The PDK used here is ASAP7 with modified .lib files: the timing, capacitance and power values were changed, while the .lef, .gds and wire RC files are unchanged. All results below are for the modified .lib, and differ from what the original PDK gives.

==> config.mk <==
export PLATFORM = asap7
export DESIGN_NAME = icache_refill_responder_flat
export DESIGN_NICKNAME = d
export VERILOG_FILES = /design/src/rtl/icache_refill_responder_if.sv /design/src/rtl/icache_refill_responder.sv /design/src/flat_wrapper.sv
export SDC_FILE = /design/constraint.sdc
export NUM_CORES = 1
export LEC_CHECK = 0
export BC_NLDM_LIB_FILES = /design/modified/asap7sc7p5t_AO_RVT_FF_nldm_211120.lib /design/modified/asap7sc7p5t_INVBUF_RVT_FF_nldm_220122.lib /design/modified/asap7sc7p5t_OA_RVT_FF_nldm_211120.lib /design/modified/asap7sc7p5t_SIMPLE_RVT_FF_nldm_211120.lib /design/modified/asap7sc7p5t_SEQ_RVT_FF_nldm_220123.lib
export BUFFER_PORTS_ARGS = -buffer_cell BUFx2_ASAP7_75t_R
export CORE_ASPECT_RATIO = 1.75
export CORE_MARGIN = 1.2
export CORE_UTILIZATION = 44
export CORNER = BC
export DETAILED_ROUTE_END_ITERATION = 10
export GPL_TIMING_DRIVEN = 0
export PLACE_DENSITY_LB_ADDON = 0.25
export SLEW_MARGIN = 25
export SYNTH_ARGS = -nofsm -noshare
export SYNTH_HDL_FRONTEND = slang
export SYNTH_SLANG_ARGS = --single-unit
==> constraint.sdc <==
# times in ps, capacitances in fF
create_clock -name clk -period 405 [get_ports clk]
set_input_delay 60.75 -clock clk [delete_from_list [all_inputs] [get_ports clk]]
set_output_delay 60.75 -clock clk [all_outputs]
set_load 1 [all_outputs]
==> src/rtl/icache_refill_responder_if.sv <==
// Refill command/response channel and the req/ack backing bus seen by the I-cache refill responder.
interface icache_refill_responder_if;
  logic        cmdValid;
  logic        cmdReady;
  logic [31:0] cmdAddress;
  logic [2:0]  cmdSize;
  logic        rspValid;
  logic [31:0] rspData;
  logic        rspError;
  logic        busReq;
  logic [31:0] busAddr;
  logic        busAck;
  logic        busErr;
  logic [31:0] busRdata;

  modport slave (
    input  cmdValid, cmdAddress, cmdSize, busAck, busErr, busRdata,
    output cmdReady, rspValid, rspData, rspError, busReq, busAddr
  );

  modport master (
    output cmdValid, cmdAddress, cmdSize, busAck, busErr, busRdata,
    input  cmdReady, rspValid, rspData, rspError, busReq, busAddr
  );
endinterface

==> src/rtl/icache_refill_responder.sv <==
// Memory-side responder for I-cache line refills: one command in, one backing-bus read per
// word, one single-cycle response beat per word; errors turn the rest of the line into error beats.
module icache_refill_responder #(
  parameter int MAX_SIZE = 5,
  parameter int TIMEOUT  = 255
) (
  input logic clk,
  input logic reset,
  icache_refill_responder_if.slave mem
);
  typedef enum logic [1:0] {IDLE, READ, DRAIN} stateT;

  localparam logic [9:0] TIMEOUT_CNT = 10'(TIMEOUT);

  stateT       state, stateNext;
  logic [31:0] base, baseNext;
  logic [5:0]  beatIdx, beatIdxNext;
  logic [5:0]  beatTotal, beatTotalNext;
  logic [9:0]  waitCnt, waitCntNext;
  logic        rspValid, rspValidNext;
  logic        rspError, rspErrorNext;
  logic [31:0] rspData, rspDataNext;

  logic [2:0]  lowBits;
  logic [2:0]  sizeShift;
  logic [31:0] alignMask;
  logic [5:0]  cmdBeats;
  logic        sizeBad;
  logic        waitExpired;
  logic        beatEnd;
  logic        beatError;
  logic        lastBeat;
  logic        busReqInt;

  // Sub-word sizes still fetch one whole aligned word.
  assign lowBits     = (mem.cmdSize < 3'd2) ? 3'd2 : mem.cmdSize;
  assign sizeShift   = mem.cmdSize - 3'd2;
  assign alignMask   = ~((32'd1 << lowBits) - 32'd1);
  assign cmdBeats    = (mem.cmdSize < 3'd2) ? 6'd1 : (6'd1 << sizeShift);
  assign sizeBad     = (int'(mem.cmdSize) > MAX_SIZE);

  // A timeout only errors the beat if the bus did not answer in that same cycle.
  assign waitExpired = (waitCnt == TIMEOUT_CNT);
  assign beatEnd     = mem.busErr | mem.busAck | waitExpired;
  assign beatError   = mem.busErr | (waitExpired & ~mem.busAck);
  assign lastBeat    = ((beatIdx + 6'd1) == beatTotal);

  always_ff @(posedge clk or negedge reset) begin
    if (!reset) begin
      state     <= IDLE;
      base      <= '0;
      beatIdx   <= '0;
      beatTotal <= '0;
      waitCnt   <= '0;
      rspValid  <= 1'b0;
      rspError  <= 1'b0;
      rspData   <= '0;
    end else begin
      state     <= stateNext;
      base      <= baseNext;
      beatIdx   <= beatIdxNext;
      beatTotal <= beatTotalNext;
      waitCnt   <= waitCntNext;
      rspValid  <= rspValidNext;
      rspError  <= rspErrorNext;
      rspData   <= rspDataNext;
    end
  end

  always_comb begin
    stateNext     = state;
    baseNext      = base;
    beatIdxNext   = beatIdx;
    beatTotalNext = beatTotal;
    waitCntNext   = waitCnt;
    rspValidNext  = 1'b0;
    rspErrorNext  = 1'b0;
    rspDataNext   = '0;

    case (state)
      IDLE: begin
        if (mem.cmdValid) begin
          baseNext    = mem.cmdAddress & alignMask;
          beatIdxNext = '0;
          waitCntNext = '0;
          if (sizeBad) begin
            beatTotalNext = 6'd1;
            stateNext     = DRAIN;
          end else begin
            beatTotalNext = cmdBeats;
            stateNext     = READ;
          end
        end
      end

      READ: begin
        if (beatEnd) begin
          rspValidNext = 1'b1;
          rspErrorNext = beatError;
          rspDataNext  = beatError ? 32'd0 : mem.busRdata;
          beatIdxNext  = beatIdx + 6'd1;
          waitCntNext  = '0;
          if (lastBeat) begin
            stateNext = IDLE;
          end else if (beatError) begin
            stateNext = DRAIN;
          end
        end else begin
          waitCntNext = waitCnt + 10'd1;
        end
      end

      DRAIN: begin
        rspValidNext = 1'b1;
        rspErrorNext = 1'b1;
        beatIdxNext  = beatIdx + 6'd1;
        if (lastBeat) begin
          stateNext = IDLE;
        end
      end

      default: stateNext = IDLE;
    endcase
  end

  // Ready is gated by reset so it reads 0 while reset is held, not just after.
  assign busReqInt    = (state == READ);
  assign mem.busReq   = busReqInt;
  assign mem.busAddr  = busReqInt ? (base + {24'd0, beatIdx, 2'b00}) : 32'd0;
  assign mem.cmdReady = (state == IDLE) & reset;
  assign mem.rspValid = rspValid;
  assign mem.rspError = rspError;
  assign mem.rspData  = rspData;
endmodule

==> src/flat_wrapper.sv <==
// flat-port wrapper written by rule: the top's interface ports become plain ports
module icache_refill_responder_flat 
#(
  parameter int MAX_SIZE = 5,
  parameter int TIMEOUT  = 255
)
  (clk, reset, mem_cmdValid, mem_cmdAddress, mem_cmdSize, mem_busAck, mem_busErr, mem_busRdata, mem_cmdReady, mem_rspValid, mem_rspData, mem_rspError, mem_busReq, mem_busAddr);
  icache_refill_responder_if mem_i ();
  input logic clk;
  input logic reset;
  input wire logic [$bits(mem_i.cmdValid)-1:0] mem_cmdValid;
  input wire logic [$bits(mem_i.cmdAddress)-1:0] mem_cmdAddress;
  input wire logic [$bits(mem_i.cmdSize)-1:0] mem_cmdSize;
  input wire logic [$bits(mem_i.busAck)-1:0] mem_busAck;
  input wire logic [$bits(mem_i.busErr)-1:0] mem_busErr;
  input wire logic [$bits(mem_i.busRdata)-1:0] mem_busRdata;
  output wire logic [$bits(mem_i.cmdReady)-1:0] mem_cmdReady;
  output wire logic [$bits(mem_i.rspValid)-1:0] mem_rspValid;
  output wire logic [$bits(mem_i.rspData)-1:0] mem_rspData;
  output wire logic [$bits(mem_i.rspError)-1:0] mem_rspError;
  output wire logic [$bits(mem_i.busReq)-1:0] mem_busReq;
  output wire logic [$bits(mem_i.busAddr)-1:0] mem_busAddr;
  assign mem_i.cmdValid = mem_cmdValid;
  assign mem_i.cmdAddress = mem_cmdAddress;
  assign mem_i.cmdSize = mem_cmdSize;
  assign mem_i.busAck = mem_busAck;
  assign mem_i.busErr = mem_busErr;
  assign mem_i.busRdata = mem_busRdata;
  assign mem_cmdReady = mem_i.cmdReady;
  assign mem_rspValid = mem_i.rspValid;
  assign mem_rspData = mem_i.rspData;
  assign mem_rspError = mem_i.rspError;
  assign mem_busReq = mem_i.busReq;
  assign mem_busAddr = mem_i.busAddr;
  icache_refill_responder #(.MAX_SIZE(MAX_SIZE), .TIMEOUT(TIMEOUT)) u_core (.clk(clk), .reset(reset), .mem(mem_i));
endmodule
==> asap7_excerpts/config.mk <==
# Excerpt of asap7/config.mk
# The design's config.mk overrides what is set with ?=.
export DONT_USE_CELLS          = *x1p*_ASAP7* *xp*_ASAP7*
export DONT_USE_CELLS          += SDF* ICG*
export IO_PLACER_H             ?= M4
export IO_PLACER_V             ?= M5
export MIN_ROUTING_LAYER       ?= M2
export MIN_CLK_ROUTING_LAYER   ?= M4
export MAX_ROUTING_LAYER       ?= M7
==> asap7_excerpts/tech.lef <==
# Excerpt of asap7/lef/asap7_tech_1x_201209.lef
LAYER M2
  TYPE ROUTING ;
  DIRECTION HORIZONTAL ;
  WIDTH 0.018 ;
  PITCH 0.045 0.036 ;
END M2
LAYER M3
  TYPE ROUTING ;
  DIRECTION VERTICAL ;
  PITCH 0.036 ;
  WIDTH 0.018 ;
END M3
LAYER M4
  TYPE ROUTING ;
  DIRECTION HORIZONTAL ;
  PITCH 0.048 ;
  WIDTH 0.024 ;
END M4
LAYER M5
  TYPE ROUTING ;
  DIRECTION VERTICAL ;
  PITCH 0.048 ;
  WIDTH 0.024 ;
END M5
LAYER M6
  TYPE ROUTING ;
  DIRECTION HORIZONTAL ;
  PITCH 0.064 ;
  WIDTH 0.032 ;
END M6
LAYER M7
  TYPE ROUTING ;
  DIRECTION VERTICAL ;
  PITCH 0.064 ;
  WIDTH 0.032 ;
  TYPE ROUTING ;
  DIRECTION VERTICAL ;
END M7
# Excerpt of asap7/lef/asap7sc7p5t_28_R_1x_220121a.lef
SITE asap7sc7p5t
  CLASS CORE ;
  SIZE 0.054 BY 0.270 ;
END asap7sc7p5t
==> asap7_excerpts/setRC.tcl <==
# Excerpt of asap7/setRC.tcl
# Resistance in kohm and capacitance in fF, per um of wire. Final timing uses extracted values instead.
set_layer_rc -layer M2 -resistance 4.62311E-02 -capacitance 1.84542E-01
set_layer_rc -layer M3 -resistance 3.63251E-02 -capacitance 1.53955E-01
set_layer_rc -layer M4 -resistance 2.03083E-02 -capacitance 1.89434E-01
set_layer_rc -layer M5 -resistance 1.93005E-02 -capacitance 1.71593E-01
set_layer_rc -layer M6 -resistance 1.18619E-02 -capacitance 1.76146E-01
set_layer_rc -layer M7 -resistance 1.25311E-02 -capacitance 1.47030E-01
set_wire_rc -signal -resistance 3.23151E-02 -capacitance 1.73323E-01
set_wire_rc -clock -resistance 5.13971E-02 -capacitance 1.44549E-01
==> asap7_excerpts/modified/cells.lib <==
/* modified .lib: these are not the original PDK's values */
/* An excerpt, not the whole library; the values are the modified ones that the flow read. It holds,
   for a selection of cell families, the type with the most total area after synthesis of the first
   run. It also covers part of the worst setup path after layout of the first run. Delay tables are
   given for some arcs of that path, cut to the rows and columns near its slews and loads. The other
   tables are samples, cut to their first index points. Units and nominal conditions, the same in
   each file, are given once. Everything else is left out. */
/* /design/modified/asap7sc7p5t_AO_RVT_FF_nldm_211120.lib (modified) */
library (asap7sc7p5t_AO_RVT_FF_nldm_211120) {
  delay_model : table_lookup;
  capacitive_load_unit (1,ff);
  leakage_power_unit : "1pW";
  time_unit : "1ps";
  voltage_unit : "1V";
  nom_voltage : 0.77;
  lu_table_template (delay_template_7x7_x1) {
    variable_1 : input_net_transition;
    variable_2 : total_output_net_capacitance;
  }
  power_lut_template (power_template_7x7_x1) {
    variable_1 : input_transition_time;
    variable_2 : total_output_net_capacitance;
  }
  cell (AO21x1_ASAP7_75t_R) {
    area : 0.08748;
    leakage_power () {
      value : 61.5113;
    }
    pin (Y) {
      direction : output;
      function : "(A1 * A2) + (B)";
      max_capacitance : 46.08;
      timing () {
        related_pin : "A1";
        timing_sense : positive_unate;
        timing_type : combinational;
        cell_rise (delay_template_7x7_x1) {
          index_1 ("5, 10, 20");
          index_2 ("0.72, 1.44");
          values ( \
            "21.7807, 25.7988", \
            "23.3316, 27.3562", \
            "25.8993, 29.9976" \
          );
        }
      }
      internal_power () {
        related_pin : "B";
        when : "(!A1 * !A2)";
        rise_power (power_template_7x7_x1) {
          index_1 ("5, 10, 20");
          index_2 ("0.72, 1.44");
          values ( \
            "0.193073, 0.202156", \
            "0.183802, 0.191276", \
            "0.178374, 0.185149" \
          );
        }
      }
    }
    pin (A1) {
      direction : input;
      capacitance : 0.570407;
      rise_capacitance : 0.570407;
      fall_capacitance : 0.562669;
    }
    pin (A2) {
      direction : input;
      capacitance : 0.583439;
      rise_capacitance : 0.583439;
      fall_capacitance : 0.583281;
    }
    pin (B) {
      direction : input;
      capacitance : 0.583706;
      rise_capacitance : 0.576673;
      fall_capacitance : 0.583706;
    }
  }
}
/* /design/modified/asap7sc7p5t_INVBUF_RVT_FF_nldm_220122.lib (modified) */
library (asap7sc7p5t_INVBUF_RVT_FF_nldm_211120) {
  lu_table_template (delay_template_7x7_x1) {
    variable_1 : input_net_transition;
    variable_2 : total_output_net_capacitance;
  }
  cell (BUFx2_ASAP7_75t_R) {
    area : 0.0729;
    leakage_power () {
      value : 49.5778;
    }
    pin (Y) {
      direction : output;
      function : "A";
      max_capacitance : 92.16;
    }
    pin (A) {
      direction : input;
      capacitance : 0.530879;
      rise_capacitance : 0.530879;
      fall_capacitance : 0.53057;
    }
  }
  cell (BUFx6f_ASAP7_75t_R) {
    area : 0.1458;
    pin (Y) {
      direction : output;
      function : "A";
      max_capacitance : 184.32;
      timing () {
        related_pin : "A";
        timing_sense : positive_unate;
        timing_type : combinational;
        cell_fall (delay_template_7x7_x1) {
          index_1 ("5, 10, 20");
          index_2 ("2.88, 5.76");
          values ( \
            "19.9422, 22.731", \
            "22.8543, 25.6228", \
            "28.1134, 30.9248" \
          );
        }
      }
    }
    pin (A) {
      direction : input;
      capacitance : 1.22651;
      rise_capacitance : 1.22651;
      fall_capacitance : 1.22325;
    }
  }
  cell (INVx1_ASAP7_75t_R) {
    area : 0.04374;
    leakage_power () {
      value : 24.4622;
    }
    pin (Y) {
      direction : output;
      function : "!A";
      max_capacitance : 46.08;
      timing () {
        related_pin : "A";
        timing_sense : negative_unate;
        timing_type : combinational;
        cell_rise (delay_template_7x7_x1) {
          index_1 ("5, 10");
          index_2 ("0.72, 1.44");
          values ( \
            "7.05284, 9.73459", \
            "9.05991, 12.0182" \
          );
        }
      }
    }
    pin (A) {
      direction : input;
      capacitance : 0.64953;
      rise_capacitance : 0.649494;
      fall_capacitance : 0.64953;
    }
  }
}
/* /design/modified/asap7sc7p5t_OA_RVT_FF_nldm_211120.lib (modified) */
library (asap7sc7p5t_OA_RVT_FF_nldm_211120) {
  lu_table_template (delay_template_7x7_x1) {
    variable_1 : input_net_transition;
    variable_2 : total_output_net_capacitance;
  }
  cell (OAI21x1_ASAP7_75t_R) {
    area : 0.11664;
    leakage_power () {
      value : 85.1644;
    }
    pin (Y) {
      direction : output;
      function : "(!A1 * !A2) + (!B)";
      max_capacitance : 46.08;
      timing () {
        related_pin : "A1";
        timing_sense : negative_unate;
        timing_type : combinational;
        cell_rise (delay_template_7x7_x1) {
          index_1 ("5, 10, 20");
          index_2 ("0.72, 1.44");
          values ( \
            "11.2837, 14.1193", \
            "13.5117, 16.3028", \
            "17.23, 20.6823" \
          );
        }
      }
    }
    pin (A1) {
      direction : input;
      capacitance : 1.2516;
      rise_capacitance : 1.2516;
      fall_capacitance : 1.23717;
    }
    pin (A2) {
      direction : input;
      capacitance : 1.08971;
      rise_capacitance : 1.08839;
      fall_capacitance : 1.08971;
    }
    pin (B) {
      direction : input;
      capacitance : 1.39268;
      rise_capacitance : 1.39205;
      fall_capacitance : 1.39268;
    }
  }
}
/* /design/modified/asap7sc7p5t_SIMPLE_RVT_FF_nldm_211120.lib (modified) */
library (asap7sc7p5t_SIMPLE_RVT_FF_nldm_250407) {
  lu_table_template (delay_template_7x7) {
    variable_1 : input_net_transition;
    variable_2 : total_output_net_capacitance;
  }
  power_lut_template (power_template_7x7) {
    variable_1 : input_transition_time;
    variable_2 : total_output_net_capacitance;
  }
  cell (AND2x2_ASAP7_75t_R) {
    area : 0.08748;
    cell_leakage_power : 92.3034;
    leakage_power () {
      value : 92.3034;
    }
    pin (Y) {
      direction : output;
      function : "(A * B)";
      max_capacitance : 92.16;
      internal_power () {
        related_pin : "B";
        rise_power (power_template_7x7) {
          index_1 ("5, 10");
          index_2 ("1.44, 2.88, 5.76");
          values ( \
            "0.675645, 0.698207, 0.719923", \
            "0.665428, 0.68515, 0.709063" \
          );
        }
      }
    }
    pin (A) {
      direction : input;
      capacitance : 0.475043;
      rise_capacitance : 0.475043;
      fall_capacitance : 0.465558;
    }
    pin (B) {
      direction : input;
      capacitance : 0.484689;
      rise_capacitance : 0.483957;
      fall_capacitance : 0.484689;
    }
  }
  cell (AND3x2_ASAP7_75t_R) {
    area : 0.10206;
    pin (Y) {
      direction : output;
      function : "(A * B * C)";
      max_capacitance : 92.16;
      timing () {
        related_pin : "B";
        timing_sense : positive_unate;
        timing_type : combinational;
        cell_fall (delay_template_7x7) {
          index_1 ("10, 20");
          index_2 ("1.44, 2.88, 5.76");
          values ( \
            "16.9548, 19.4747, 23.8687", \
            "20.635, 23.1745, 27.5877" \
          );
        }
      }
    }
    pin (A) {
      direction : input;
      capacitance : 0.549466;
      rise_capacitance : 0.548743;
      fall_capacitance : 0.549466;
    }
    pin (B) {
      direction : input;
      capacitance : 0.514361;
      rise_capacitance : 0.514361;
      fall_capacitance : 0.505134;
    }
    pin (C) {
      direction : input;
      capacitance : 0.542235;
      rise_capacitance : 0.542235;
      fall_capacitance : 0.532288;
    }
  }
  cell (MAJx2_ASAP7_75t_R) {
    area : 0.13122;
    cell_leakage_power : 150.917;
    leakage_power () {
      value : 150.917;
    }
    pin (Y) {
      direction : output;
      function : "(A * B) + (A * C) + (B * C)";
      max_capacitance : 92.16;
      timing () {
        related_pin : "A";
        timing_sense : positive_unate;
        timing_type : combinational;
        cell_rise (delay_template_7x7) {
          index_1 ("5, 10, 20");
          index_2 ("1.44, 2.88, 5.76");
          values ( \
            "26.2909, 30.3585, 37.3169", \
            "28.5759, 32.6372, 39.5786", \
            "33.0959, 37.1451, 44.0704" \
          );
        }
      }
    }
    pin (A) {
      direction : input;
      capacitance : 0.587479;
      rise_capacitance : 0.587479;
      fall_capacitance : 0.587207;
    }
    pin (B) {
      direction : input;
      capacitance : 1.11312;
      rise_capacitance : 1.10329;
      fall_capacitance : 1.11312;
    }
    pin (C) {
      direction : input;
      capacitance : 0.958583;
      rise_capacitance : 0.956314;
      fall_capacitance : 0.958583;
    }
  }
  cell (NAND2x1_ASAP7_75t_R) {
    area : 0.08748;
    cell_leakage_power : 81.7855;
    leakage_power () {
      value : 81.7855;
    }
    pin (Y) {
      direction : output;
      function : "(!A) + (!B)";
      max_capacitance : 46.08;
      timing () {
        related_pin : "A";
        timing_sense : negative_unate;
        timing_type : combinational;
        cell_rise (delay_template_7x7) {
          index_1 ("5, 10, 20");
          index_2 ("0.72, 1.44, 2.88");
          values ( \
            "12.6406, 15.9042, 22.2484", \
            "15.3122, 18.5954, 24.9827", \
            "20.0397, 23.9462, 30.5853" \
          );
        }
      }
    }
    pin (A) {
      direction : input;
      capacitance : 0.766076;
      rise_capacitance : 0.766076;
      fall_capacitance : 0.74217;
    }
    pin (B) {
      direction : input;
      capacitance : 0.76719;
      rise_capacitance : 0.766047;
      fall_capacitance : 0.76719;
    }
  }
  cell (NOR2x1_ASAP7_75t_R) {
    area : 0.08748;
    cell_leakage_power : 50.9189;
    leakage_power () {
      value : 50.9189;
    }
    pin (Y) {
      direction : output;
      function : "(!A * !B)";
      max_capacitance : 46.08;
      timing () {
        related_pin : "A";
        timing_sense : negative_unate;
        timing_type : combinational;
        cell_rise (delay_template_7x7) {
          index_1 ("5, 10");
          index_2 ("0.72, 1.44, 2.88");
          values ( \
            "6.93307, 8.86336, 12.6387", \
            "8.1784, 10.1703, 13.9646" \
          );
        }
      }
    }
    pin (A) {
      direction : input;
      capacitance : 1.03497;
      rise_capacitance : 1.00011;
      fall_capacitance : 1.03497;
    }
    pin (B) {
      direction : input;
      capacitance : 1.04898;
      rise_capacitance : 1.04898;
      fall_capacitance : 1.04712;
    }
  }
  cell (OR3x1_ASAP7_75t_R) {
    area : 0.08748;
    cell_leakage_power : 40.7718;
    leakage_power () {
      value : 40.7718;
    }
    pin (Y) {
      direction : output;
      function : "(A) + (B) + (C)";
      max_capacitance : 46.08;
      timing () {
        related_pin : "B";
        timing_sense : positive_unate;
        timing_type : combinational;
        cell_fall (delay_template_7x7) {
          index_1 ("20, 40");
          index_2 ("0.72, 1.44, 2.88");
          values ( \
            "42.7021, 47.5579, 55.6561", \
            "49.3762, 54.3919, 62.7553" \
          );
        }
      }
    }
    pin (A) {
      direction : input;
      capacitance : 0.555641;
      rise_capacitance : 0.555641;
      fall_capacitance : 0.554597;
    }
    pin (B) {
      direction : input;
      capacitance : 0.521209;
      rise_capacitance : 0.511241;
      fall_capacitance : 0.521209;
    }
    pin (C) {
      direction : input;
      capacitance : 0.549328;
      rise_capacitance : 0.538189;
      fall_capacitance : 0.549328;
    }
  }
  cell (TIEHIx1_ASAP7_75t_R) {
    area : 0.04374;
    cell_leakage_power : 0.67458;
    leakage_power () {
      value : 0.67458;
    }
    pin (H) {
      direction : output;
      function : "1";
    }
  }
  cell (XNOR2x2_ASAP7_75t_R) {
    area : 0.16038;
    cell_leakage_power : 121.948;
    leakage_power () {
      value : 121.948;
    }
    pin (Y) {
      direction : output;
      function : "(A * B) + (!A * !B)";
      max_capacitance : 92.16;
      timing () {
        related_pin : "A";
        timing_sense : non_unate;
        timing_type : combinational;
        cell_rise (delay_template_7x7) {
          index_1 ("5, 10");
          index_2 ("1.44, 2.88");
          values ( \
            "34.8353, 38.6445", \
            "36.7764, 40.5947" \
          );
        }
      }
    }
    pin (A) {
      direction : input;
      capacitance : 0.941549;
      rise_capacitance : 0.935972;
      fall_capacitance : 0.941549;
    }
    pin (B) {
      direction : input;
      capacitance : 0.882476;
      rise_capacitance : 0.882476;
      fall_capacitance : 0.798849;
    }
  }
}
/* /design/modified/asap7sc7p5t_SEQ_RVT_FF_nldm_220123.lib (modified) */
library (asap7sc7p5t_SEQ_RVT_FF_nldm_220123) {
  lu_table_template (delay_template_7x7) {
    variable_1 : input_net_transition;
    variable_2 : total_output_net_capacitance;
  }
  power_lut_template (passive_power_template_7x1) {
    variable_1 : input_transition_time;
  }
  cell (DFFASRHQNx1_ASAP7_75t_R) {
    area : 0.37908;
    leakage_power () {
      value : 167.79;
    }
    pin (QN) {
      direction : output;
      function : "IQN";
      max_capacitance : 46.08;
      timing () {
        related_pin : "CLK";
        timing_sense : non_unate;
        timing_type : rising_edge;
        cell_fall (delay_template_7x7) {
          index_1 ("10, 20, 40");
          index_2 ("0.72, 1.44");
          values ( \
            "36.913, 40.7186", \
            "39.6311, 43.4307", \
            "43.6567, 47.4531" \
          );
        }
      }
    }
    pin (CLK) {
      direction : input;
      capacitance : 0.447805;
      rise_capacitance : 0.447805;
      fall_capacitance : 0.447633;
      internal_power () {
        when : "(!D * !RESETN * !SETN * !QN)";
        rise_power (passive_power_template_7x1) {
          index_1 ("5, 10");
          values ( \
            "0.585375, 0.576905" \
          );
        }
      }
    }
    pin (D) {
      direction : input;
      capacitance : 0.554852;
      rise_capacitance : 0.554852;
      fall_capacitance : 0.552255;
    }
    pin (RESETN) {
      direction : input;
      capacitance : 0.714589;
      rise_capacitance : 0.714589;
      fall_capacitance : 0.71227;
    }
    pin (SETN) {
      direction : input;
      capacitance : 1.03637;
      rise_capacitance : 1.03428;
      fall_capacitance : 1.03637;
    }
    ff (IQN,IQNN) {
      clear : "!SETN";
      clocked_on : "CLK";
      next_state : "!D";
      preset : "!RESETN";
    }
  }
}
# results with the modified .lib
### Yosys cells after proc, flatten, opt, wreduce, memory -nomap -nowiden

Index checks and enable logic that the tools add are counted.

| storage, ports and cells | value |
|---|---|
| bits in registers | 90 |
| bits of input ports | 72 |
| output and inout port bits | 68 |

| operators by class | value |
|---|---|
| $add $sub $neg | 5 |
| $lt $le $gt $ge | 2 |
| equality and inequality tests | 8 |
| shift operators | 2 |
| mux-type cells | 24 |
| bitwise operators | 8 |
| reductions and logical operators | 7 |

Operator list:

| operator | number |
|---|---|
| $mux 32 | 4 |
| $add 32x8->32 | 1 |
| $and 32x32->32 | 1 |
| $not 32->32 | 1 |
| $shl 1x3->32 const A | 1 |
| $sub 32x1->32 const B | 1 |
| $mux 6 | 4 |
| $mux 10 | 2 |
| $pmux 10 s2 | 1 |
| $pmux 6 s3 | 1 |
| $mux 2 | 6 |
| $add 10x1->10 const B | 1 |
| $eq 10x8->1 const B | 1 |
| $add 6x1->6 const B | 1 |
| $eq 6x6->1 | 1 |
| $pmux 2 s3 | 1 |
| $shl 1x3->6 const A | 1 |
| $ne 2x1->1 const B | 2 |
| $pmux 1 s2 | 2 |
| $reduce_and 2->1 | 2 |
| $reduce_and 4->1 | 1 |
| $gt 3x3->1 const B | 1 |
| $lt 3x2->1 const B | 1 |
| $mux 3 | 1 |
| other kinds (13) | 17 |

### Logic depth before layout (Yosys ltp)

Gate-level depths: netlist of the first run.

| logic depth | value |
|---|---|
| depth in word-level cells | 7 |
| depth in mapped cells | 10 |
| gate-level depth less buffers | 7 |

### Worst setup path after synthesis of the first run

No wires, ideal clock.

| timing path | value |
|---|---|
| path kind | reg2out |
| start | register u_core.beatIdx[0] |
| end | output port mem_busAddr[18] |
| arrival time | 365.1 ps |
| data required time | 344.2 ps |
| setup slack | -20.9 ps |
| cell stages (with the launch flop) | 11 |
| buffers on the path | 3 |
| cell sequence | DFFASRHQNx1 BUFx2 NOR2x1 FAx1 MAJx2 MAJx2 OA21x2 BUFx3 BUFx4f OAI21x1 AND3x1 |

| between the ends | value |
|---|---|
| cells in the longest elaborated chain, start to end | 2 |

RTL lines:

| item | line | source |
|---|---|---|
| start, declared | icache_refill_responder.sv:17 | `logic [5:0] beatIdx, beatIdxNext;` |
| start signal, assigned | icache_refill_responder.sv:61 | `beatIdx <= beatIdxNext;` |
| $add 32x8->32 | icache_refill_responder.sv:129 | `assign mem.busAddr = busReqInt ? (base + {24'd0, beatIdx, 2'b00}) : 32'd0;` |
| $mux 32 | icache_refill_responder.sv:129 |  |
| end, declared | flat_wrapper.sv:22 | `output wire logic [$bits(mem_i.busAddr)-1:0] mem_busAddr;` |

No other way between the ends.

### Worst setup path after layout of the first run

| timing path | value |
|---|---|
| start | register u_core.base[15] |
| end | output port mem_busAddr[29] |

| between the ends | value |
|---|---|
| cells in the longest elaborated chain, start to end | 2 |

RTL lines:

| item | line | source |
|---|---|---|
| start, declared | icache_refill_responder.sv:16 | `logic [31:0] base, baseNext;` |
| start signal, assigned | icache_refill_responder.sv:60 | `base <= baseNext;` |
| $add 32x8->32 | icache_refill_responder.sv:129 |  |
| $mux 32 | icache_refill_responder.sv:129 |  |

No other way between the ends.

### The excerpt's cells in the synthesized netlist of the first run

Instances and area:

| library cell | number | area (um2) |
|---|---|---|
| DFFASRHQNx1 | 86 | 32.601 |
| AND2x2 | 56 | 4.899 |
| AO21x1 | 38 | 3.324 |
| OAI21x1 | 28 | 3.266 |
| INVx1 | 65 | 2.843 |
| OR3x1 | 29 | 2.537 |
| NOR2x1 | 23 | 2.012 |
| BUFx2 | 23 | 1.677 |
| XNOR2x2 | 10 | 1.604 |
| NAND2x1 | 13 | 1.137 |
| BUFx6f | 4 | 0.583 |
| MAJx2 | 3 | 0.394 |
| AND3x2 | 1 | 0.102 |
| TIEHIx1 | 1 | 0.044 |
| types not in the excerpt (28) | 127 | 14.551 |
| all cells | 507 | 71.573 |

### Cell delays on the worst setup path of the routed design of the first run

Extracted parasitics: loads include the wires, and delays are computed at the effective capacitance, not at the whole load.

| launch | value |
|---|---|
| path kind | reg2out |
| launch clock arrival | 87.2 ps |

Arcs:

| library cell | arc | edges | input wire delay (ps) | slew at the input (ps) | fanout | output load (fF) | cell delay (ps) |
|---|---|---|---|---|---|---|---|
| DFFASRHQNx1 | CLK to QN | rise to fall | 0.0 | 36.7 | 2 | 1.30 | 46.0 |
| OR5x2 | D to Y | fall to fall | 0.1 | 17.6 | 5 | 4.91 | 90.9 |
| OR5x1 | C to Y | fall to fall | 1.1 | 46.6 | 2 | 1.54 | 76.3 |
| OR3x1 | A to Y | fall to fall | 0.2 | 31.2 | 2 | 1.81 | 53.7 |
| OR3x1 | B to Y | fall to fall | 0.1 | 27.9 | 1 | 0.57 | 44.3 |
| AND3x2 | B to Y | fall to fall | 0.0 | 15.4 | 1 | 1.45 | 18.9 |
| BUFx6f | A to Y | fall to fall | 0.2 | 8.3 | 1 | 1.30 | 20.3 |

| end of the path | value |
|---|---|
| arrival time | 439.7 ps |
| data required time | 344.3 ps |
| setup slack | -95.4 ps |

# results with the modified .lib
==> results.txt, run 1 <==
- Run status: complete, but fails checks
- The final reports fail on negative setup slack.
* Area of the die: 232 µm²
* Clk slew on worst S/H paths: 37 ps
* Vias in the first global route: 5723
- Antenna Nets Post-Route: 0
- For the pin with the worst max-slew slack, the measured transition is 81.2 ps.
- M2 WL: 495 µm
- Via count normalized by instance count: 6.11
* Reg-to-reg critical path startpoint: u_core.beatIdx[3]$_DFFE_PN0P_
- Vertical extent of the die: 19.3 µm
- In this run the critical register-to-register path is captured at u_core.state[0]$_DFFE_PN0P_.
* Count of standard-cell rows: 61
* Maximum capacitance violations: 0
* Routed wl M3: 1.01 mm
* Clock insertion delay at the later pin of the skew report: 87 ps
- Number of buffers and inverters on the critical path: 1
- Cell with the most instances after synthesis: DFFASRHQNx1_ASAP7_75t_R
- Final period utilization: 1.24
* Slowest cell delay on critical path: 91 ps
- For this run, the number of Yosys warnings is 1.
- Global routing finished with a remaining overflow of 0.
* # setup viols final: 26
- The repair_antennas step left the layout with diodes totalling 0.
- Net count, final: 899
* Hold path startpoint: mem_cmdAddress[15]
* Number of port buffers: 135
- Library cell contributing the largest single delay on the critical path: OR5x2_ASAP7_75t_R
- Once layout is done, the placed cells without fillers occupy 99.8 µm².
* Overall Global Routing Usage: 0.0935
- Along the worst hold path, the cell count comes to 2.
* Async S/R FF share, synth: 1.00
- Starting Density: 0.455
- At the worst endpoint, the required time is 344 ps.
- In this run the register-to-register setup slack is 52 ps.
* Via count: 5827
- Max-slew violation total from the final report: 0
- After synthesis, the cell types taking the most area are DFFASRHQNx1_ASAP7_75t_R, AND2x2_ASAP7_75t_R, AO21x1_ASAP7_75t_R.
- Clk sink count: 86
* Highest routing layer actually used: M5
- The largest total area in the synthesized netlist belongs to DFFASRHQNx1_ASAP7_75t_R.
- The filler cells instantiated in the layout total 832.
- Setup slack of the critical path after layout: -95.4 ps
- Worst supply voltage drop on vdd: 6.05 mV
* Total CTS buffers: 9
- Once placement finished, the instance area stood at 89.6 µm².
- The synthesized netlist contains 42 unique library cells.
* Primary flip-flop cell chosen by synthesis mapping: DFFASRHQNx1_ASAP7_75t_R
- The cell area that synthesis handed to floorplanning was 71.6 µm².
* Worst hold endpoint: u_core.base[15]$_DFFE_PN0P_
- Based on the critical path, the design can be clocked at up to 2000 MHz.
* Chip Width: 12.0 µm
- Shortest clock period the worst path allows after layout: 500 ps
- In this run the tightest slew margin relative to its limit is 0.746.
* Most Frequent Cell on Critical Path: OR3x1_ASAP7_75t_R
* Clock tree from TritonCTS: done
* Leakage Power: 42.1 nW
- The H-tree was split into 3 levels.
- CP arrival: 440 ps
- The routed design has 1.81 mm of wire.
* Number of I/O pins: 140
- The critical path is of the flop to output pin type.
- Root cell of the clock tree: BUFx4_ASAP7_75t_R
- After detailed routing, the M4 layer carries 141 µm of wire.
* Number of synthesized register bits: 86
- Unrepaired setup endpoints after global routing: yes
* CP delay by family, top: simple AND/OR/NAND/NOR gates
- The first TritonRoute pass finished after 4 iterations.
- In the routed design, unresolved DRC markers number 0.
- Relative to the synthesized area, the layout overhead comes to 39.4%.
- In this run the worst hold path is classified as input pin to flop.
- Maximum number of pins on one net before global-route repair: 40
- Counting every instance in the synthesized netlist gives 507.
- Fraction of layout instances using a drive strength above 1: 0.478
* Depth of the most critical reg-to-reg path: 7
- Nature of the critical path endpoint: output pin
* Share of Yosys cell area claimed by the top area cell type: 0.455
- Of the synthesized area, sequential elements account for 0.455.
* Routed length per placed instance: 1.90 µm
- In this run the deepest clock path goes through 2 buffers.
- Starting DRC count in detailed routing: 117
- The worst setup path is launched from a flop.
- The signal on the critical path passes through OR5x2 > OR5x1 > OR3x1 > OR3x1 > AND3x2 > BUFx6f.
- Core region area: 157 µm²
* Power density normalized to cell area: 19800 nW/µm²
* TNS Setup: -1968 ps
- In the synthesized netlist, the cells that appear most often are DFFASRHQNx1_ASAP7_75t_R, INVx1_ASAP7_75t_R, AND2x2_ASAP7_75t_R.
* Total count of hold-check failures in the final report: 0
- The wire-length estimate of the detail-placed layout is 1.37 mm.
* Synthesized area per cell: 0.141 µm²
- The clock arrives with 6.27 ps of skew.
- Global-route wire length before repair: 2.79 mm
- Routability cong.: 0.560
- Max Fanout on Critical Path: 5
==> cell families after synthesis <==
logic type,Yosys count,share of synthesized area
AO/OA/AOI/OAI,106,0.168
XOR/XNOR,19,0.0426
adder cells (fa/ha/maj),4,0.00835
buffers and inverters,99,0.0799
flip-flops,86,0.455
other,2,0.00122
AND/OR/NAND/NOR,191,0.245
==> power breakdown <==
part	internal, W	total, W	switching, W	leakage (nW)
Sequential	0.000656	0.000744	0.0000874	8.08
Clock	0.000126	0.000236	0.000110	0.846
Combinational	0.000626	0.00100	0.000375	33.2
==> metrics by stage <==
step           std cells   util  setup slack, ps  total power, W  hold WS (ps)
2_1_floorplan        593      -            0.941         0.00144          41.2
3_3_place_gp         850  0.565            -45.5         0.00158          43.6
3_5_place_dp         852  0.569            -46.7         0.00160          45.3
4_1_cts              937  0.626             -102         0.00195        0.0155
5_1_grt              953  0.634             -107         0.00203         0.116
6_report             953  0.634            -95.4         0.00198          4.08
==> cells in the final DEF, fill, tap and decap left out, types with 11 or more instances in the layout <==
master | synthesis | routed
NAND2x1_ASAP7_75t_R | 13 | 12
BUFx2_ASAP7_75t_R | 23 | 171
AND2x2_ASAP7_75t_R | 56 | 55
INVx1_ASAP7_75t_R | 65 | 64
OAI21x1_ASAP7_75t_R | 28 | 28
AND3x1_ASAP7_75t_R | 27 | 27
OR2x2_ASAP7_75t_R | 11 | 11
OR3x1_ASAP7_75t_R | 29 | 29
TIEHIx1_ASAP7_75t_R | 1 | 86
BUFx3_ASAP7_75t_R | 5 | 66
AO21x1_ASAP7_75t_R | 38 | 38
NOR2x1_ASAP7_75t_R | 23 | 22
OR4x1_ASAP7_75t_R | 13 | 13
DFFASRHQNx1_ASAP7_75t_R | 86 | 86
==> area by class of cell <==
type | count | area, µm² | share of cell area
Multi-Input combinational cell | 320 | 33.3 | 0.334
Clock buffer | 11 | 1.31 | 0.0132
Buffer | 27 | 2.74 | 0.0275
Clock inverter | 5 | 0.437 | 0.00438
Tie cell | 88 | 3.85 | 0.0386
Sequential cell | 86 | 32.6 | 0.327
Inverter | 66 | 2.92 | 0.0292
Timing Repair Buffer | 228 | 19.0 | 0.191
Tap cell | 122 | 3.56 | 0.0357
==> state kept, by name, indices dropped and copies added, names as in the netlist <==
| signal | cells |
|---|---|
| u_core.mem.rspValid | 1 |
| u_core.waitCnt | 10 |
| u_core.base | 30 |
| u_core.beatIdx | 6 |
| u_core.mem.rspData | 32 |
| u_core.state | 2 |
| u_core.mem.rspError | 1 |
| u_core.beatTotal | 4 |
==> how the worst max path moves through the flow <==
stage	startpoint	slack (ps)	endpoint	depth (start not counted)
after CTS	u_core.beatIdx[0]$_DFFE_PN0P_	-102	mem_busAddr[31]	11
final	u_core.base[15]$_DFFE_PN0P_	-95	mem_busAddr[29]	6
after detailed placement	u_core.beatIdx[0]$_DFFE_PN0P_	-47	mem_busAddr[31]	11
after floorplan	u_core.beatIdx[0]$_DFFE_PN0P_	0.9	mem_busAddr[31]	10
after global routing	u_core.base[16]$_DFFE_PN0P_	-107	mem_busAddr[29]	6
after global placement	u_core.beatIdx[0]$_DFFE_PN0P_	-46	mem_busAddr[31]	11
==> timing repair <==
item / CTS / global route
endpoints found under the hold margin: 58 / 10
cloned: 5 / 0
hold buffers: 34 / 10
endpoints found under the setup margin: 29 / 28
setup buffers: 36 / 7
pin swaps: 43 / 11
gates resized for setup: 57 / 3
==> metal layers <==
layer | up-vias | GRT usage
M3 | 361 | 0.223
M7 | - | 0
M4 | 134 | 0.0304
M1 | 2233 | -
M5 | 0 | 0.0511
M6 | 0 | 0
M2 | 3099 | 0.149
Power figures use the tool's default switching activity.
==> run 2: changes to the inputs <==
ABC_CLOCK_PERIOD_IN_PS = 405   (was not set)
CTS_CLUSTER_DIAMETER = 5   (was not set)
MAX_ROUTING_LAYER = M5   (was not set)
# results with the modified .lib
==> run 2 against run 1 <==
The flow still finishes with violations (negative setup slack). Sequential cell count unchanged. Core utilization about the same. First-iteration DRC count increased by 11%. Via count about the same. Routed wire length about the same. Die area unchanged. Critical path depth increased by 5. Worst setup slack improved by 2.0 ps. Sequential power about the same. Hold slack got worse by 0.23 ps. Clock power about the same. Non-clock buffer count increased by 1. Largest cell class unchanged.
==> results.txt, run 2 (same netlist as run 1, synthesis figures left out) <==
* Top register by number of flip-flops: u_core.mem.rspData
- The upper clock frequency limit came to 2010 MHz (+0.41%).
- The startpoint identified for the worst register-to-register timing path is u_core.beatIdx[3]$_DFFE_PN0P_.
- The starting density of the core came to 0.455 (unchanged).
- The library cells used most frequently in the layout, excluding fill and tap cells, are BUFx2_ASAP7_75t_R, DFFASRHQNx1_ASAP7_75t_R, TIEHIx1_ASAP7_75t_R.
* Max Fanout on Critical Path: 6 (+1)
- The peak supply drop was 6.04 mV (about the same).
- Starting DRC count in detailed routing: 130 (+11%)
* Clock tree from TritonCTS: done
- Synth-to-layout area growth: 39.5% (about the same)
* Overall Global Routing Usage: 0.122 (+0.0286)
- Class of the tightest hold or removal check: input pin to flop
* Core region area: 157 µm² (unchanged)
- The library cell used most frequently in the layout, excluding fill and tap cells, is BUFx2_ASAP7_75t_R.
* Via count normalized by instance count: 6.11 (about the same)
- The total detailed-routing wirelength came to 1.81 mm (about the same).
- Clk slew on worst S/H paths: 32 ps (-4 ps)
* Worst path cell trace: BUFx6f > NOR2x2 > FAx1 > MAJx2 > MAJx2 > OA21x2 > BUFx6f > BUFx12f > OAI21x1 > AND3x1 > BUFx3
- Top Registers: u_core.mem.rspData (32), u_core.base (30), u_core.waitCnt (10)
* Total CTS buffers: 9 (unchanged)
* Number of I/O pins: 140 (unchanged)
- Maximum number of pins on one net before global-route repair: 40 (unchanged)
- The final-stage net count is 900 (+0.11%).
- CTS placed an instance of BUFx4_ASAP7_75t_R at the clock tree root.
* # setup viols final: 26 (unchanged)
- The max-slew violation count was 0 (unchanged).
- M2 WL: 502 µm (+1.4%)
- Hold path startpoint: mem_cmdAddress[26]
- Max-slew headroom: 0.749 (+0.00290)
* Shortest clock period the worst path allows after layout: 498 ps (-2.04 ps)
- The per-cell routed wire length was 1.89 µm (-0.16%).
- Unrepaired setup endpoints after global routing: yes
* Nature of the critical path endpoint: output pin
* Layout filler cell count: 834 (+0.24%)
* Failing checks: negative setup slack
- Final cell area excluding filler cells: 99.9 µm² (about the same)
- The worst-skew pair later-pin latency came to 85 ps (-3 ps).
- Number of remaining DRC errors: 0 (unchanged)
- The number of buffer cells added on primary ports is 135 (unchanged).
* Power density normalized to cell area: 19800 nW/µm² (-0.11%)
* Vias in the first global route: 5723 (unchanged)
- The area of the die came to 232 µm² (unchanged).
* DP Wirelength: 1.37 mm (unchanged)
- The number of sinks driven by the clock tree was 86 (unchanged).
* Slowest cell delay on critical path: 49 ps (-42 ps)
- Largest buffer count on any clock path: 2 (unchanged)
- Max FFs per register: 32 (unchanged)
- The count of standard-cell rows was 61 (unchanged).
- Routed wl M3: 994 µm (-1.2%)
- Fraction of layout instances using a drive strength above 1: 0.478 (+0.000628)
- The final clock skew is 4.82 ps (-1.44 ps).
- Global-route wire length before repair: 2.79 mm (-0.18%)
* Library cell contributing the largest single delay on the critical path: DFFASRHQNx1_ASAP7_75t_R
- Final global-route overflow total: 0 (unchanged)
- Antenna fix cells: 0 (unchanged)
- Setup slack of the critical path after layout: -93.4 ps (+2.04 ps)
- The register area was 32.6 µm² (unchanged).
- The area used by multi-input combinational logic came to 33.3 µm² (unchanged).
- The actual slew at the worst max-slew pin was 80.3 ps (-0.928 ps).
- The final estimated routing congestion in global placement was 0.605 (+8.0%).
- The total number of vias came to 5832 (+0.086%).
- Final core utilization: 0.634 (about the same)
- Critical Path Start Type: flop
- Total count of hold-check failures in the final report: 0 (unchanged)
* Final period utilization: 1.23 (-0.00503)
- Maximum capacitance violations: 0 (unchanged)
- The amount of wire on M4 after detailed routing was 135 µm (-4.3%).
* Pre-CTS setup slack: -46.8 ps (-0.115 ps)
* Chip Width: 12.0 µm (unchanged)
- The number of iterations in the first detailed-routing pass is 4 (unchanged).
- The CTS H-tree depth is 3 (unchanged).
- Run status: complete, but fails checks
* Category of the most critical setup path: flop to output pin
- The total placed instance area was 89.6 µm² (unchanged).
- Vertical extent of the die: 19.3 µm (unchanged)
* Crit path required time: 344 ps (about the same)
- Leakage Power: 42.2 nW (about the same)
* CP arrival: 438 ps (-2 ps)
* Launching instance or port of the critical path: u_core.beatIdx[0]$_DFFE_PN0P_
* Antenna Nets Post-Route: 0 (unchanged)
## run 2: changes by cell type in the layout (fill, tap and decap cells not counted), sizes merged
cell	change
BUF	+1
## run 2: layout make-up
type | count | share of cell area
Multi-Input combinational cell | 320 | 0.334
Sequential cell | 86 | 0.326
Timing Repair Buffer | 229 | 0.191
Tie cell | 88 | 0.0385
Tap cell | 122 | 0.0356
Inverter | 66 | 0.0292
Buffer | 27 | 0.0274
Clock buffer | 11 | 0.0131
Clock inverter | 5 | 0.00438
## run 2: critical path, delay by kind of cell (launching register included)
kind | cells | cell delay, ps
AOI/OAI and AO/OA | 2 | 47
adders and majority gates | 3 | 105
buffers and inverters | 4 | 117
DFF | 1 | 49
and+or+nand+nor | 2 | 32
## run 2: power by group
| part | switching (W) | leakage (nW) | total [W] | internal [W] |
|---|---|---|---|---|
| Clock | 0.000110 | 0.846 | 0.000236 | 0.000126 |
| Combinational | 0.000375 | 33.2 | 0.00100 | 0.000626 |
| Sequential | 0.0000867 | 8.08 | 0.000743 | 0.000656 |
## run 2: timing repair
action / CTS / global route
setup buffers: 36 / 7
setup endpoints to repair: 29 / 28
resized for setup: 57 / 3
hold buffers: 35 / 10
hold endpoints to repair: 59 / 10
pin swaps: 43 / 11
gates cloned: 5 / 0
## run 2: metrics by stage
stage	hold WS, ps	power (W)	instances	setup TNS (ps)
after CTS	0.170	0.00195	938	-2130
after floorplan	41.2	0.00144	593	0
after detailed placement	45.3	0.00160	852	-739
after global placement	43.6	0.00158	850	-704
after global routing	0.0871	0.00203	954	-2275
final	3.85	0.00198	954	-1948
## run 2: worst paths after layout
| kind | endpoint | slack, ps | cells past startpoint |
|---|---|---|---|
| worst min register to register | u_core.waitCnt[7]$_DFFE_PN0P_ | 45 | 1 |
| worst max register to register | u_core.state[0]$_DFFE_PN0P_ | 51 | 7 |
| worst max-delay path | mem_busAddr[31] | -93 | 11 |
| min in group asynchronous | u_core.mem.rspData[17]$_DFF_PN0_ | 15 | 2 |
| max in group asynchronous | u_core.base[5]$_DFFE_PN0P_ | 254 | 4 |
| worst min-delay path | u_core.base[26]$_DFFE_PN0P_ | 4 | 2 |
## run 2: per-layer routing
layer | track usage | vias up | part of all wire
M7 | - | - | 0
M6 | - | 0 | 0
M5 | 0.0528 | 0 | 0.096
M4 | 0.0280 | 136 | 0.075
M3 | 0.222 | 357 | 0.55
M2 | 0.151 | 3104 | 0.28
M1 | - | 2235 | -
